`config.mk`:
```
export PLATFORM = asap7
export DESIGN_NAME = ec_scalar_mult
export DESIGN_NICKNAME = d
export VERILOG_FILES = /design/src/rtl/ec_pkg.sv /design/src/rtl/point_case_detect.sv /design/src/rtl/ec_scalar_mult.sv
export SDC_FILE = /design/constraint.sdc
export NUM_CORES = 1
export LEC_CHECK = 0
export BUFFER_PORTS_ARGS = -buffer_cell BUFx2_ASAP7_75t_R
export CORE_ASPECT_RATIO = 1.75
export CORE_MARGIN = 1
export CORE_UTILIZATION = 61
export CORNER = BC
export CTS_CLUSTER_DIAMETER = 5
export DETAILED_ROUTE_END_ITERATION = 16
export PLACE_DENSITY_LB_ADDON = 0.15
export REMOVE_ABC_BUFFERS = 1
export SETUP_SLACK_MARGIN = 20.0
export SLEW_MARGIN = 20
export SYNTH_ARGS = -nofsm -noshare
export SYNTH_HDL_FRONTEND = slang
export SYNTH_SLANG_ARGS = --single-unit
```
`constraint.sdc`:
```
# times in ps, capacitances in fF
create_clock -name clk -period 480 [get_ports clk]
set_clock_uncertainty 15 [all_clocks]
set_input_delay 96 -clock clk [delete_from_list [all_inputs] [get_ports clk]]
set_output_delay 96 -clock clk [all_outputs]
set_load 1 [all_outputs]
```
`src/rtl/ec_pkg.sv`:
```
// Shared widths, opcodes and state/case encodings for the GF(2^7)
// elliptic-curve scalar-multiplication slice.
package ec_pkg;
    localparam int FW      = 7;
    localparam int KW      = 7;
    localparam int POINT_W = 2 * FW;
    localparam int IDX_W   = $clog2(KW);

    localparam logic [POINT_W-1:0] POINT_INF = '0;
    localparam logic PU_OP_ADD = 1'b0;
    localparam logic PU_OP_DBL = 1'b1;

    typedef enum logic [2:0] {
        IDLE,
        DBL,
        DBL_WAIT,
        ADD,
        ADD_WAIT,
        DONE
    } state_t;

    typedef enum logic [2:0] {
        LOCAL_ZERO,
        LOCAL_P,
        LOCAL_KEEP,
        REQ_DBL,
        REQ_ADD
    } case_t;

    function automatic logic [FW-1:0] pt_x(input logic [POINT_W-1:0] pt);
        return pt[FW-1:0];
    endfunction

    function automatic logic [FW-1:0] pt_y(input logic [POINT_W-1:0] pt);
        return pt[POINT_W-1:FW];
    endfunction
endpackage

```
`src/rtl/point_case_detect.sv`:
```
// Classifies an accumulate step Q + P into a locally resolvable case or a
// request that needs the external point unit.
module point_case_detect
    import ec_pkg::*;
(
    input  logic [POINT_W-1:0] q,
    input  logic [POINT_W-1:0] p,
    output case_t              kind
);
    always_comb begin
        kind = REQ_ADD;
        if (q == POINT_INF) begin
            kind = LOCAL_P;
        end else if (p == POINT_INF) begin
            kind = LOCAL_KEEP;
        end else if ((pt_x(q) == pt_x(p)) && (pt_y(q) != pt_y(p))) begin
            kind = LOCAL_ZERO;
        end else if (q == p) begin
            kind = REQ_DBL;
        end
    end
endmodule

```
`src/rtl/ec_scalar_mult.sv`:
```
// MSB-first double-and-add controller computing k*P; trivial point cases are
// resolved locally, real field work goes to the point unit via pu_req/pu_ack.
module ec_scalar_mult
    import ec_pkg::*;
(
    input  logic               clk,
    input  logic               rst_n,
    input  logic               start,
    input  logic [KW-1:0]      k,
    input  logic [POINT_W-1:0] point,
    output logic               busy,
    output logic               done,
    output logic [POINT_W-1:0] result,
    output logic               pu_req,
    output logic               pu_op,
    output logic [POINT_W-1:0] pu_a,
    output logic [POINT_W-1:0] pu_b,
    input  logic               pu_ack,
    input  logic [POINT_W-1:0] pu_sum
);
    state_t             state_reg, state_next;
    logic [POINT_W-1:0] q_reg, q_next;
    logic [POINT_W-1:0] p_reg, p_next;
    logic [POINT_W-1:0] result_reg, result_next;
    logic [POINT_W-1:0] pu_a_reg, pu_a_next;
    logic [POINT_W-1:0] pu_b_reg, pu_b_next;
    logic [KW-1:0]      k_reg, k_next;
    logic [KW-1:0]      k_shift;
    logic [IDX_W-1:0]   idx_reg, idx_next;
    logic               pu_req_reg, pu_req_next;
    logic               pu_op_reg, pu_op_next;
    logic               dbl_end, bit_end, bit_set;
    case_t              add_kind;

    point_case_detect u_detect (
        .q    (q_reg),
        .p    (p_reg),
        .kind (add_kind)
    );

    assign k_shift = k_reg >> idx_reg;
    assign bit_set = k_shift[0];

    always_comb begin
        state_next  = state_reg;
        q_next      = q_reg;
        p_next      = p_reg;
        k_next      = k_reg;
        idx_next    = idx_reg;
        result_next = result_reg;
        pu_req_next = pu_req_reg;
        pu_op_next  = pu_op_reg;
        pu_a_next   = pu_a_reg;
        pu_b_next   = pu_b_reg;
        dbl_end     = 1'b0;
        bit_end     = 1'b0;

        case (state_reg)
            IDLE, DONE: begin
                // DONE also accepts start so a back-to-back launch is not lost.
                if (start) begin
                    p_next     = point;
                    k_next     = k;
                    q_next     = POINT_INF;
                    idx_next   = IDX_W'(KW - 1);
                    state_next = DBL;
                end else begin
                    state_next = IDLE;
                end
            end
            DBL: begin
                if ((q_reg == POINT_INF) || (pt_x(q_reg) == '0)) begin
                    q_next  = POINT_INF;
                    dbl_end = 1'b1;
                end else begin
                    state_next  = DBL_WAIT;
                    pu_req_next = 1'b1;
                    pu_op_next  = PU_OP_DBL;
                    pu_a_next   = q_reg;
                    pu_b_next   = POINT_INF;
                end
            end
            DBL_WAIT: begin
                if (pu_ack) begin
                    q_next      = pu_sum;
                    pu_req_next = 1'b0;
                    dbl_end     = 1'b1;
                end
            end
            ADD: begin
                case (add_kind)
                    LOCAL_ZERO: begin
                        q_next  = POINT_INF;
                        bit_end = 1'b1;
                    end
                    LOCAL_P: begin
                        q_next  = p_reg;
                        bit_end = 1'b1;
                    end
                    LOCAL_KEEP: begin
                        bit_end = 1'b1;
                    end
                    REQ_DBL: begin
                        state_next  = ADD_WAIT;
                        pu_req_next = 1'b1;
                        pu_op_next  = PU_OP_DBL;
                        pu_a_next   = p_reg;
                        pu_b_next   = POINT_INF;
                    end
                    default: begin
                        state_next  = ADD_WAIT;
                        pu_req_next = 1'b1;
                        pu_op_next  = PU_OP_ADD;
                        pu_a_next   = q_reg;
                        pu_b_next   = p_reg;
                    end
                endcase
            end
            ADD_WAIT: begin
                if (pu_ack) begin
                    q_next      = pu_sum;
                    pu_req_next = 1'b0;
                    bit_end     = 1'b1;
                end
            end
            default: begin
                state_next = IDLE;
            end
        endcase

        if (dbl_end) begin
            if (bit_set) begin
                state_next = ADD;
            end else begin
                bit_end = 1'b1;
            end
        end

        // Bit advance is folded into the last cycle of the bit's work.
        if (bit_end) begin
            if (idx_reg == '0) begin
                state_next  = DONE;
                result_next = q_next;
            end else begin
                idx_next   = idx_reg - 1'b1;
                state_next = DBL;
            end
        end
    end

    always_ff @(posedge clk) begin
        if (!rst_n) begin
            state_reg  <= IDLE;
            q_reg      <= POINT_INF;
            p_reg      <= POINT_INF;
            k_reg      <= '0;
            idx_reg    <= '0;
            result_reg <= POINT_INF;
            pu_req_reg <= 1'b0;
            pu_op_reg  <= PU_OP_ADD;
            pu_a_reg   <= POINT_INF;
            pu_b_reg   <= POINT_INF;
        end else begin
            state_reg  <= state_next;
            q_reg      <= q_next;
            p_reg      <= p_next;
            k_reg      <= k_next;
            idx_reg    <= idx_next;
            result_reg <= result_next;
            pu_req_reg <= pu_req_next;
            pu_op_reg  <= pu_op_next;
            pu_a_reg   <= pu_a_next;
            pu_b_reg   <= pu_b_next;
        end
    end

    assign busy   = (state_reg != IDLE) && (state_reg != DONE);
    assign done   = (state_reg == DONE);
    assign result = result_reg;
    assign pu_req = pu_req_reg;
    assign pu_op  = pu_op_reg;
    assign pu_a   = pu_a_reg;
    assign pu_b   = pu_b_reg;
endmodule

```
==> results of run 1 <==
worst reg2reg max path: cells and delay by family, from the launching register on:
| kind | cells | stage delay, ps |
|---|---|---|
| compound gates | 3 | 90 |
| flops | 1 | 46 |
| simple gates | 4 | 191 |
through the flow:
step | std cells | util (%) | setup WS (ps) | area, sq um | power (mW)
after floorplan | 437 | - | 146 | 58.1 | 1.01
after global placement | 620 | 69.7 | 145 | 67.3 | 1.11
after detailed placement | 620 | 69.7 | 138 | 67.3 | 1.12
after CTS | 636 | 71.7 | 131 | 69.2 | 1.29
after global routing | 636 | 71.7 | 121 | 69.2 | 1.33
final | 636 | 71.7 | 126 | 69.2 | 1.29
cell type report:
class,count,area (sq um),share of cell area [%]
tap,96,2.80,4.04
sequential,85,24.8,35.8
multi-input combinational,270,29.8,43.0
clock buffer,12,1.59,2.30
clock inverter,4,0.321,0.463
inverter,82,3.59,5.18
timing repair buffer,87,6.39,9.22
synthesized netlist by cell type:
master	number	area share, %
AND4x1	8	1.3
AO21x1	20	2.9
OA211x2	55	11
NOR2x1	4	0.58
BUFx2	22	2.6
AO221x1	3	0.72
BUFx6f	3	0.72
AO222x2	7	2.0
AOI21x1	7	1.3
AND3x1	15	2.2
OA21x2	14	2.4
DFFHQNx1	85	41
NAND3x1	1	0.26
OR4x1	5	0.84
OAI22x1	16	3.9
AND2x2	14	2.0
OR2x2	17	2.5
AND4x2	1	0.19
AOI221x1	1	0.34
OA222x2	5	1.4
OR3x1	13	1.9
OAI21x1	2	0.39
BUFx12f	1	0.43
XNOR2x2	2	0.53
AOI211x1	3	0.87
BUFx3	1	0.14
INVx1	82	5.9
XOR2x2	15	4.0
NAND2x1	42	6.1
how the worst max path moves through the flow:
stage / from / to / slack (ps) / cells after the start
final: q_reg[0] / pu_b[0] / 126 / 7
after global routing: q_reg[1] / pu_b[0] / 121 / 7
after CTS: q_reg[0] / pu_b[0] / 131 / 7
after detailed placement: q_reg[0] / pu_b[0] / 138 / 7
after global placement: q_reg[0] / pu_b[0] / 145 / 7
after floorplan: q_reg[0] / pu_b[0] / 146 / 7
routing by layer:
metal | track usage [%] | wire [um] | vias up
M1 | - | - | 1736
M2 | 19.8 | 403 | 2315
M3 | 23.2 | 655 | 247
M4 | 2.97 | 95 | 63
M5 | 4.68 | 64 | 0
M6 | 0 | 0 | 0
M7 | 0 | 0 | -
power breakdown:
part	leakage, nW	internal [mW]	switching [mW]	total (mW)
combinational	28.9	0.328	0.316	0.645
clock	1.54	0.0874	0.0961	0.183
sequential	13.9	0.388	0.0779	0.466
cells by family after synthesis:
group	Yosys count	share of synthesized area, %
and+or+nand+nor	120	17.8
AOI/OAI and AO/OA	133	26.8
xor gates and xnor gates	17	4.50
buffers and inverters	109	9.88
DFF	85	41.0
cell usage in the layout (no fill, tap or decap), types with 2 or more instances in the layout:
master / netlist / final
DFFHQNx1: 85 / 85
BUFx2: 22 / 84
INVx1: 82 / 82
OA211x2: 55 / 55
NAND2x1: 42 / 42
AO21x1: 20 / 20
OR2x2: 17 / 17
OAI22x1: 16 / 16
AND3x1: 15 / 15
XOR2x2: 15 / 15
AND2x2: 14 / 14
OA21x2: 14 / 14
OR3x1: 13 / 13
BUFx4: 0 / 9
AND4x1: 8 / 8
AO222x2: 7 / 7
AOI21x1: 7 / 7
OR4x1: 5 / 5
OA222x2: 5 / 5
NOR2x1: 4 / 4
AO221x1: 3 / 3
AOI211x1: 3 / 3
INVx3: 0 / 3
BUFx3: 1 / 3
XNOR2x2: 2 / 2
OAI21x1: 2 / 2
BUFx4f: 0 / 2
==> impl_metrics.json, run 1 <==
{
  "ys_types": 29,
  "min_period_over_period_pct": 73.7,
  "grt_max_degree": 67,
  "whs_ps": 20.8,
  "worst-path-buf-inv": 0,
  "hold_end": "pu_b[8]",
  "num_rows": 48,
  "worstSetupPathType": "reg -> reg",
  "hold_viol": 0,
  "n_fill_cell": 530,
  "wl_per_cell_um": 1.92,
  "detail-route-antenna-nets": 0,
  "dr.pass1.iters": 4,
  "slew_headroom_pct": 58.0,
  "ctsResizeCount": 0,
  "cp_common_cell": "AND4x1",
  "core_area_sq_um": 96.6,
  "cp.arrival_ps": 375,
  "grt-ovfl-total": 0,
  "cp_data_required_time_ps": 501,
  "die_h_um": 15.2,
  "r2r-end": "pu_b[0]",
  "worstHoldPathCells": 1,
  "netlist_instances": 464,
  "yosysWarnings": 1,
  "worstHoldStart": "pu_b[8]",
  "diodes": 0,
  "clock_latency_ps": 48,
  "via_per_inst": 6.86,
  "die_w_um": 9.53,
  "setup_viol_count_final": 0,
  "worst_pin_slew_ps": 134,
  "ys_seq_area_share_pct": 41.0,
  "power.density_nw_per_um2": 18700,
  "finalSetupTns_ps": 0,
  "startpoint_type": "flop",
  "clockBufferDepth": 2,
  "numCtsBuffers": 9,
  "max_stage_delay_ps": 83,
  "portBuffers": 84,
  "rr_worst_depth": 7,
  "postRouteWirelength_mm": 1.22,
  "cellLeakagePower_nw": 44.4,
  "rsz0062_at_grt": "false",
  "vias": 4361,
  "ff2ff_setup_slack_ps": 126,
  "cp_cell_sequence": "AND4x1, AND4x1, AOI21x1, AND3x1, OA21x2, OR4x1, OAI22x1",
  "cts_setup_buffers": 0,
  "hpwlAfterDp_um": 917,
  "clkTransAtPathRegs_ps": 20,
  "drtIter0Drc": 91,
  "initial_core_util_pct": 62.7,
  "period_needed_ps": 354,
  "syn_area_per_cell_sq_um": 0.130,
  "synth-seq-cells": 85,
  "h-tree-depth": 3,
  "drc": 0,
  "fmax_mhz": 2830,
  "grt_pass1_wl_mm": 1.92,
  "track_usage_pct": 10.5,
  "peakVddDrop_mv": 4.73,
  "maxCapViolCount": 0,
  "ioPinCount": 85,
  "cts_tree": "done",
  "syn_area_sq_um": 60.5,
  "hp-class": "reg -> reg",
  "r2r-start": "q_reg[0]",
  "drv_slew": 0,
  "critPathCaptureType": "flop",
  "clock-root-buffer": "BUFx4",
  "postCtsHoldBufs": 0,
  "drive_gt1_share_pct": 43.1,
  "cts_num_sinks": 85,
  "outcome": "finished, final reports clean",
  "cp_top_family": "simple AND/OR/NAND/NOR gates",
  "nets": 574,
  "slowest_stage": "OR4x1",
  "first_global_vias": 4162,
  "path_max_fanout": 19,
  "dieArea_sq_um": 145,
  "place.gp.congestion": 0.576,
  "area_growth_pct": 14.4
}
No activity file was read; power rests on OpenSTA's default activity.
==> inputs of run 2 (changes only) <==
--- a/config.mk
+++ b/config.mk
@@ -8,7 +8,7 @@
 export BUFFER_PORTS_ARGS = -buffer_cell BUFx2_ASAP7_75t_R
 export CORE_ASPECT_RATIO = 1.75
 export CORE_MARGIN = 1
-export CORE_UTILIZATION = 61
+export CORE_UTILIZATION = 57
 export CORNER = BC
 export CTS_CLUSTER_DIAMETER = 5
 export DETAILED_ROUTE_END_ITERATION = 16
==> constraint.sdc (replaced) <==
# times in ps, capacitances in fF
create_clock -name clk -period 330 [get_ports clk]
set_clock_uncertainty 15 [all_clocks]
set_input_delay 66 -clock clk [delete_from_list [all_inputs] [get_ports clk]]
set_output_delay 66 -clock clk [all_outputs]
set_load 1 [all_outputs]
==> impl_metrics.json, run 2 (synthesis results as in run 1) <==
{
  "rsz0062_at_grt": "false",
  "cp_cell_sequence": "XOR2x2, OR4x1, OR2x2, AO21x1, AO221x1, NAND2x1, OA211x2",
  "worst-path-buf-inv": 0,
  "hold_viol": 0,
  "power.density_nw_per_um2": 26700,
  "detail-route-antenna-nets": 0,
  "area_growth_pct": 14.9,
  "cp_top_family": "compound AO/OA/AOI/OAI gates",
  "path_max_fanout": 13,
  "ctsResizeCount": 0,
  "clkTransAtPathRegs_ps": 20,
  "fin_cells": 645,
  "outcome": "finished, final reports clean",
  "drv_slew": 0,
  "fin_ws_ps": 41.9,
  "cts_setup_buffers": 0,
  "setup_viol_count_final": 0,
  "num_rows": 50,
  "track_usage_pct": 10.1,
  "postRouteWirelength_mm": 1.24,
  "core_area_sq_um": 104,
  "slew_headroom_pct": 68.8,
  "startpoint_type": "flop",
  "clock-root-buffer": "BUFx4",
  "swShare_pct": 38.0,
  "worst_pin_slew_ps": 99.9,
  "cp.arrival_ps": 313,
  "grt_pass1_wl_mm": 1.98,
  "clock_latency_ps": 48,
  "whs_ps": 20.8,
  "cts_tree": "done",
  "p_comb_share_pct": 50.7,
  "period_needed_ps": 288,
  "die_h_um": 15.6,
  "final_cell_mix": "86 x BUFx2, 85 x DFFHQNx1, 82 x INVx1, 55 x OA211x2, 42 x NAND2x1",
  "fmax_mhz": 3470,
  "place.gp.congestion": 0.582,
  "first_global_vias": 4250,
  "drtIter0Drc": 87,
  "finalSetupTns_ps": 0,
  "worstSetupPathType": "reg -> reg",
  "clockBufferDepth": 2,
  "p_clk_share_pct": 12.8,
  "grt_max_degree": 39,
  "power_mw": 1.86,
  "peakVddDrop_mv": 5.98,
  "h-tree-depth": 3,
  "grt-ovfl-total": 0,
  "hp-class": "in -> reg",
  "initial_core_util_pct": 58.1,
  "wl_per_cell_um": 1.93,
  "drc": 0,
  "min_period_over_period_pct": 87.3,
  "cellLeakagePower_nw": 44.6,
  "vias": 4427,
  "dp.cells": 629,
  "switchingPower_uw": 706,
  "portBuffers": 84,
  "dr.pass1.iters": 5,
  "cts_num_sinks": 85,
  "max_stage_delay_ps": 53,
  "ioPinCount": 85,
  "postCtsHoldBufs": 0,
  "dp_slack_ps": 44.2,
  "dieArea_sq_um": 153,
  "layout_commonest_cell": "BUFx2",
  "maxCapViolCount": 0,
  "cp_data_required_time_ps": 355,
  "via_per_inst": 6.86,
  "numCtsBuffers": 9,
  "nets": 579,
  "p_seq_share_pct": 36.5,
  "die_w_um": 9.79,
  "internal_power_mw": 1.15,
  "diodes": 0,
  "drive_gt1_share_pct": 43.7,
  "hpwlAfterDp_um": 953,
  "critPathCaptureType": "flop",
  "slowest_stage": "DFFHQNx1"
}
[run 2: per-stage QoR]
| stage | area [sq um] | utilization (%) |
|---|---|---|
| after global routing | 69.6 | 66.7 |
| after CTS | 69.6 | 66.7 |
| after floorplan | 58.1 | - |
| after global placement | 67.9 | 65.2 |
| after detailed placement | 67.9 | 65.2 |
| final | 69.6 | 66.7 |
[run 2: path summary, 6_finish.rpt]
kind | startpoint | end | slack [ps] | cells past startpoint
worst min register to register | pu_b[0] | pu_b[0] | 21 | 1
worst min-delay path | k[5] | k_reg[5] | 21 | 2
worst max register to register | q_reg[13] | result[3] | 42 | 7
worst max-delay path | q_reg[13] | result[3] | 42 | 7
[run 2: worst register-to-register path, stage delays in order (launching register included)]
cell,delay [ps]
DFFHQNx1,53
XOR2x2,27
OR4x1,30
OR2x2,22
AO21x1,20
AO221x1,47
NAND2x1,38
OA211x2,28
[run 2: power groups by stage]
stage                     clock network (mW)  logic [mW]  registers, mW
after floorplan                            0       0.787          0.678
after CTS                              0.239       0.940          0.678
after global routing                   0.249       0.985          0.685
after global placement                     0       0.928          0.692
final                                  0.238       0.942          0.678
after detailed placement                   0       0.936          0.694
[run 2: layout make-up]
cell class,instances,area [sq um]
inverters,82,3.59
flip-flops and latches,85,24.8
multi-input cells,270,29.8
fillers,575,34.7
repair buffers,92,6.88
clock inverters,3,0.219
well taps,100,2.92
clock buffers,13,1.41
[run 2: routing by layer]
layer / vias up / GRT usage [%] / routed length [um]
M7: - / 0 / 0
M6: 0 / 0 / 0
M5: 0 / 4.07 / 63
M4: 58 / 3.52 / 95
M3: 248 / 22.3 / 667
M2: 2375 / 19.1 / 415
M1: 1746 / - / -
==> inputs of run 3 (changes only) <==
--- a/config.mk
+++ b/config.mk
@@ -5,10 +5,11 @@
 export SDC_FILE = /design/constraint.sdc
 export NUM_CORES = 1
 export LEC_CHECK = 0
+export ABC_AREA = 1
 export BUFFER_PORTS_ARGS = -buffer_cell BUFx2_ASAP7_75t_R
 export CORE_ASPECT_RATIO = 1.75
 export CORE_MARGIN = 1
-export CORE_UTILIZATION = 57
+export CORE_UTILIZATION = 58
 export CORNER = BC
 export CTS_CLUSTER_DIAMETER = 5
 export DETAILED_ROUTE_END_ITERATION = 16
==> impl_metrics.json, run 3 <==
{
  "outcome": "finished, final reports clean",
  "grt-ovfl-total": 0,
  "h-tree-depth": 3,
  "ioPinCount": 85,
  "dp.cells": 760,
  "final_cell_mix": "86 x BUFx2, 84 x INVx1, 84 x DFFHQNx1, 82 x NOR2x1, 46 x OA21x2",
  "initial_core_util_pct": 59.8,
  "yosysWarnings": 1,
  "p_seq_share_pct": 30.4,
  "hold_viol": 0,
  "clock_latency_ps": 48,
  "max_stage_delay_ps": 53,
  "die_h_um": 16.9,
  "clockBufferDepth": 2,
  "p_clk_share_pct": 10.3,
  "path_max_fanout": 22,
  "dr.pass1.iters": 4,
  "postCtsHoldBufs": 0,
  "switchingPower_mw": 1.03,
  "portBuffers": 84,
  "clock-root-buffer": "BUFx4",
  "critPathCaptureType": "flop",
  "swShare_pct": 46.4,
  "cts_tree": "done",
  "cp_common_cell": "NAND2x2",
  "setup_viol_count_final": 0,
  "ys_seq_area_share_pct": 33.8,
  "slew_headroom_pct": 59.5,
  "nets": 703,
  "min_period_over_period_pct": 90.8,
  "drv_slew": 0,
  "vias": 4961,
  "synth_top_area_share_pct": 33.8,
  "clkTransAtPathRegs_ps": 19,
  "synthTopCellsByCount": "85 x DFFHQNx1, 84 x INVx1, 82 x NOR2x1, 46 x OA21x2, 38 x NAND2x1",
  "hp-class": "in -> reg",
  "grt_max_degree": 51,
  "period_needed_ps": 300,
  "detail-route-antenna-nets": 0,
  "hpwlAfterDp_mm": 1.10,
  "drive_gt1_share_pct": 34.0,
  "area_growth_pct": 13.0,
  "rsz0062_at_grt": "false",
  "slowest_stage": "DFFHQNx2",
  "internal_power_mw": 1.19,
  "drtIter0Drc": 57,
  "cp_data_required_time_ps": 350,
  "async_reset_ff_share_pct": 0,
  "wl_per_cell_um": 1.78,
  "die_w_um": 10.5,
  "core_area_sq_um": 123,
  "startpoint_type": "flop",
  "synth_top_cell_by_area": "DFFHQNx1",
  "cp_cell_sequence": "AND2x2, NAND2x1, NOR2x1, NAND2x2, INVx3, NOR2x2, AOI21x1, NAND2x2, NAND2x2, BUFx4f, NOR2x1, AOI211x1",
  "grt_pass1_wl_mm": 2.23,
  "netlist_top_cells_area": "DFFHQNx1 34%, NOR2x1 9.8%, OA21x2 6.4%, OAI21x1 5.6%, INVx1 5.0%",
  "synth-seq-cells": 85,
  "place.gp.congestion": 0.572,
  "power_mw": 2.22,
  "numCtsBuffers": 9,
  "worst_pin_slew_ps": 129,
  "layout_commonest_cell": "BUFx2",
  "fmax_mhz": 3340,
  "diodes": 0,
  "yosysMostFrequentCell": "DFFHQNx1",
  "p_comb_share_pct": 59.3,
  "postRouteWirelength_mm": 1.38,
  "num_rows": 54,
  "cts_num_sinks": 85,
  "drc": 0,
  "track_usage_pct": 9.75,
  "maxCapViolCount": 0,
  "dieArea_sq_um": 177,
  "cp.arrival_ps": 320,
  "netlist_instances": 584,
  "ys_types": 29,
  "worstSetupPathType": "reg -> reg",
  "power.density_nw_per_um2": 26700,
  "synth_top_flop_cell": "DFFHQNx1",
  "syn_area_per_cell_sq_um": 0.126,
  "via_per_inst": 6.40,
  "cellLeakagePower_nw": 52.2,
  "peakVddDrop_mv": 8.13,
  "syn_area_sq_um": 73.4,
  "first_global_vias": 4937,
  "fin_cells": 775
}
==> run 3: changes by cell type after synthesis, sizes merged, moves of 17 or more <==
cell / before / now
OAI21: 2 / 35
NOR2: 4 / 84
OA21: 14 / 46
AOI21: 7 / 28
NAND3: 1 / 20
OA211: 55 / 6
OR2: 17 / 0
==> run 3: routing by layer <==
layer	GRT usage, %	vias to the layer above	wire length, um
M7	0	-	0
M6	0	0	0
M5	3.09	0	51
M4	2.44	59	89
M3	22.7	208	785
M2	18.5	2668	457
M1	-	2026	-
==> run 3: path summary, 6_finish.rpt <==
| check | startpoint | endpoint | slack (ps) | cells after the start |
|---|---|---|---|---|
| hold / removal | k[3] | k_reg[3] | 21 | 2 |
| hold reg to reg | pu_req | pu_req | 23 | 1 |
| setup / recovery | q_reg[10] | pu_a[4] | 30 | 12 |
| setup reg to reg | q_reg[10] | pu_a[4] | 30 | 12 |
==> run 3: kinds of logic after synthesis <==
group	count (synthesis)	synth area share [%]
AOI/OAI and AO/OA	160	25.7
DFF	85	33.8
xor gates and xnor gates	15	3.32
and+or+nand+nor	201	27.4
buffers and inverters	123	9.75
==> run 3: cell type report <==
type,count,area (sq um)
repair buffers,105,8.14
clock buffers,13,1.41
well taps,108,3.15
multi-input cells,376,41.5
flip-flops and latches,85,24.8
inverters,87,3.91
fillers,697,39.9
clock inverters,1,0.0729
==> run 3: what timing repair did <==
action / 4_1_cts / 5_1_grt
resized for setup: 0 / 3
setup buffers: 0 / 1
setup endpoints to repair: 0 / 22
==> run 3: metrics by stage <==
stage	utilization [%]	area (sq um)	setup WS, ps	TNS [ps]	hold WS (ps)
after floorplan	-	70.1	-29.4	-340	20.1
after global placement	66.1	81.2	32.3	0	21.1
after detailed placement	66.1	81.2	27.2	0	22.1
after CTS	67.3	82.7	25.1	0	20.5
after global routing	67.5	82.9	22.6	0	19.4
final	67.5	82.9	30.2	0	21.3
==> run 3: power groups by stage <==
stage | Sequential, mW | Combinational, mW | Clock (mW)
2_1_floorplan | 0.689 | 1.09 | 0
3_5_place_dp | 0.691 | 1.30 | 0
5_1_grt | 0.680 | 1.37 | 0.240
4_1_cts | 0.675 | 1.31 | 0.230
6_report | 0.674 | 1.32 | 0.228
3_3_place_gp | 0.689 | 1.29 | 0
==> run 3: worst max-delay path, delay by kind of cell (launching register included) <==
kind,cells,cell delay [ps]
simple gates,8,116
buf+inv,2,57
flops,1,53
compound gates,2,34
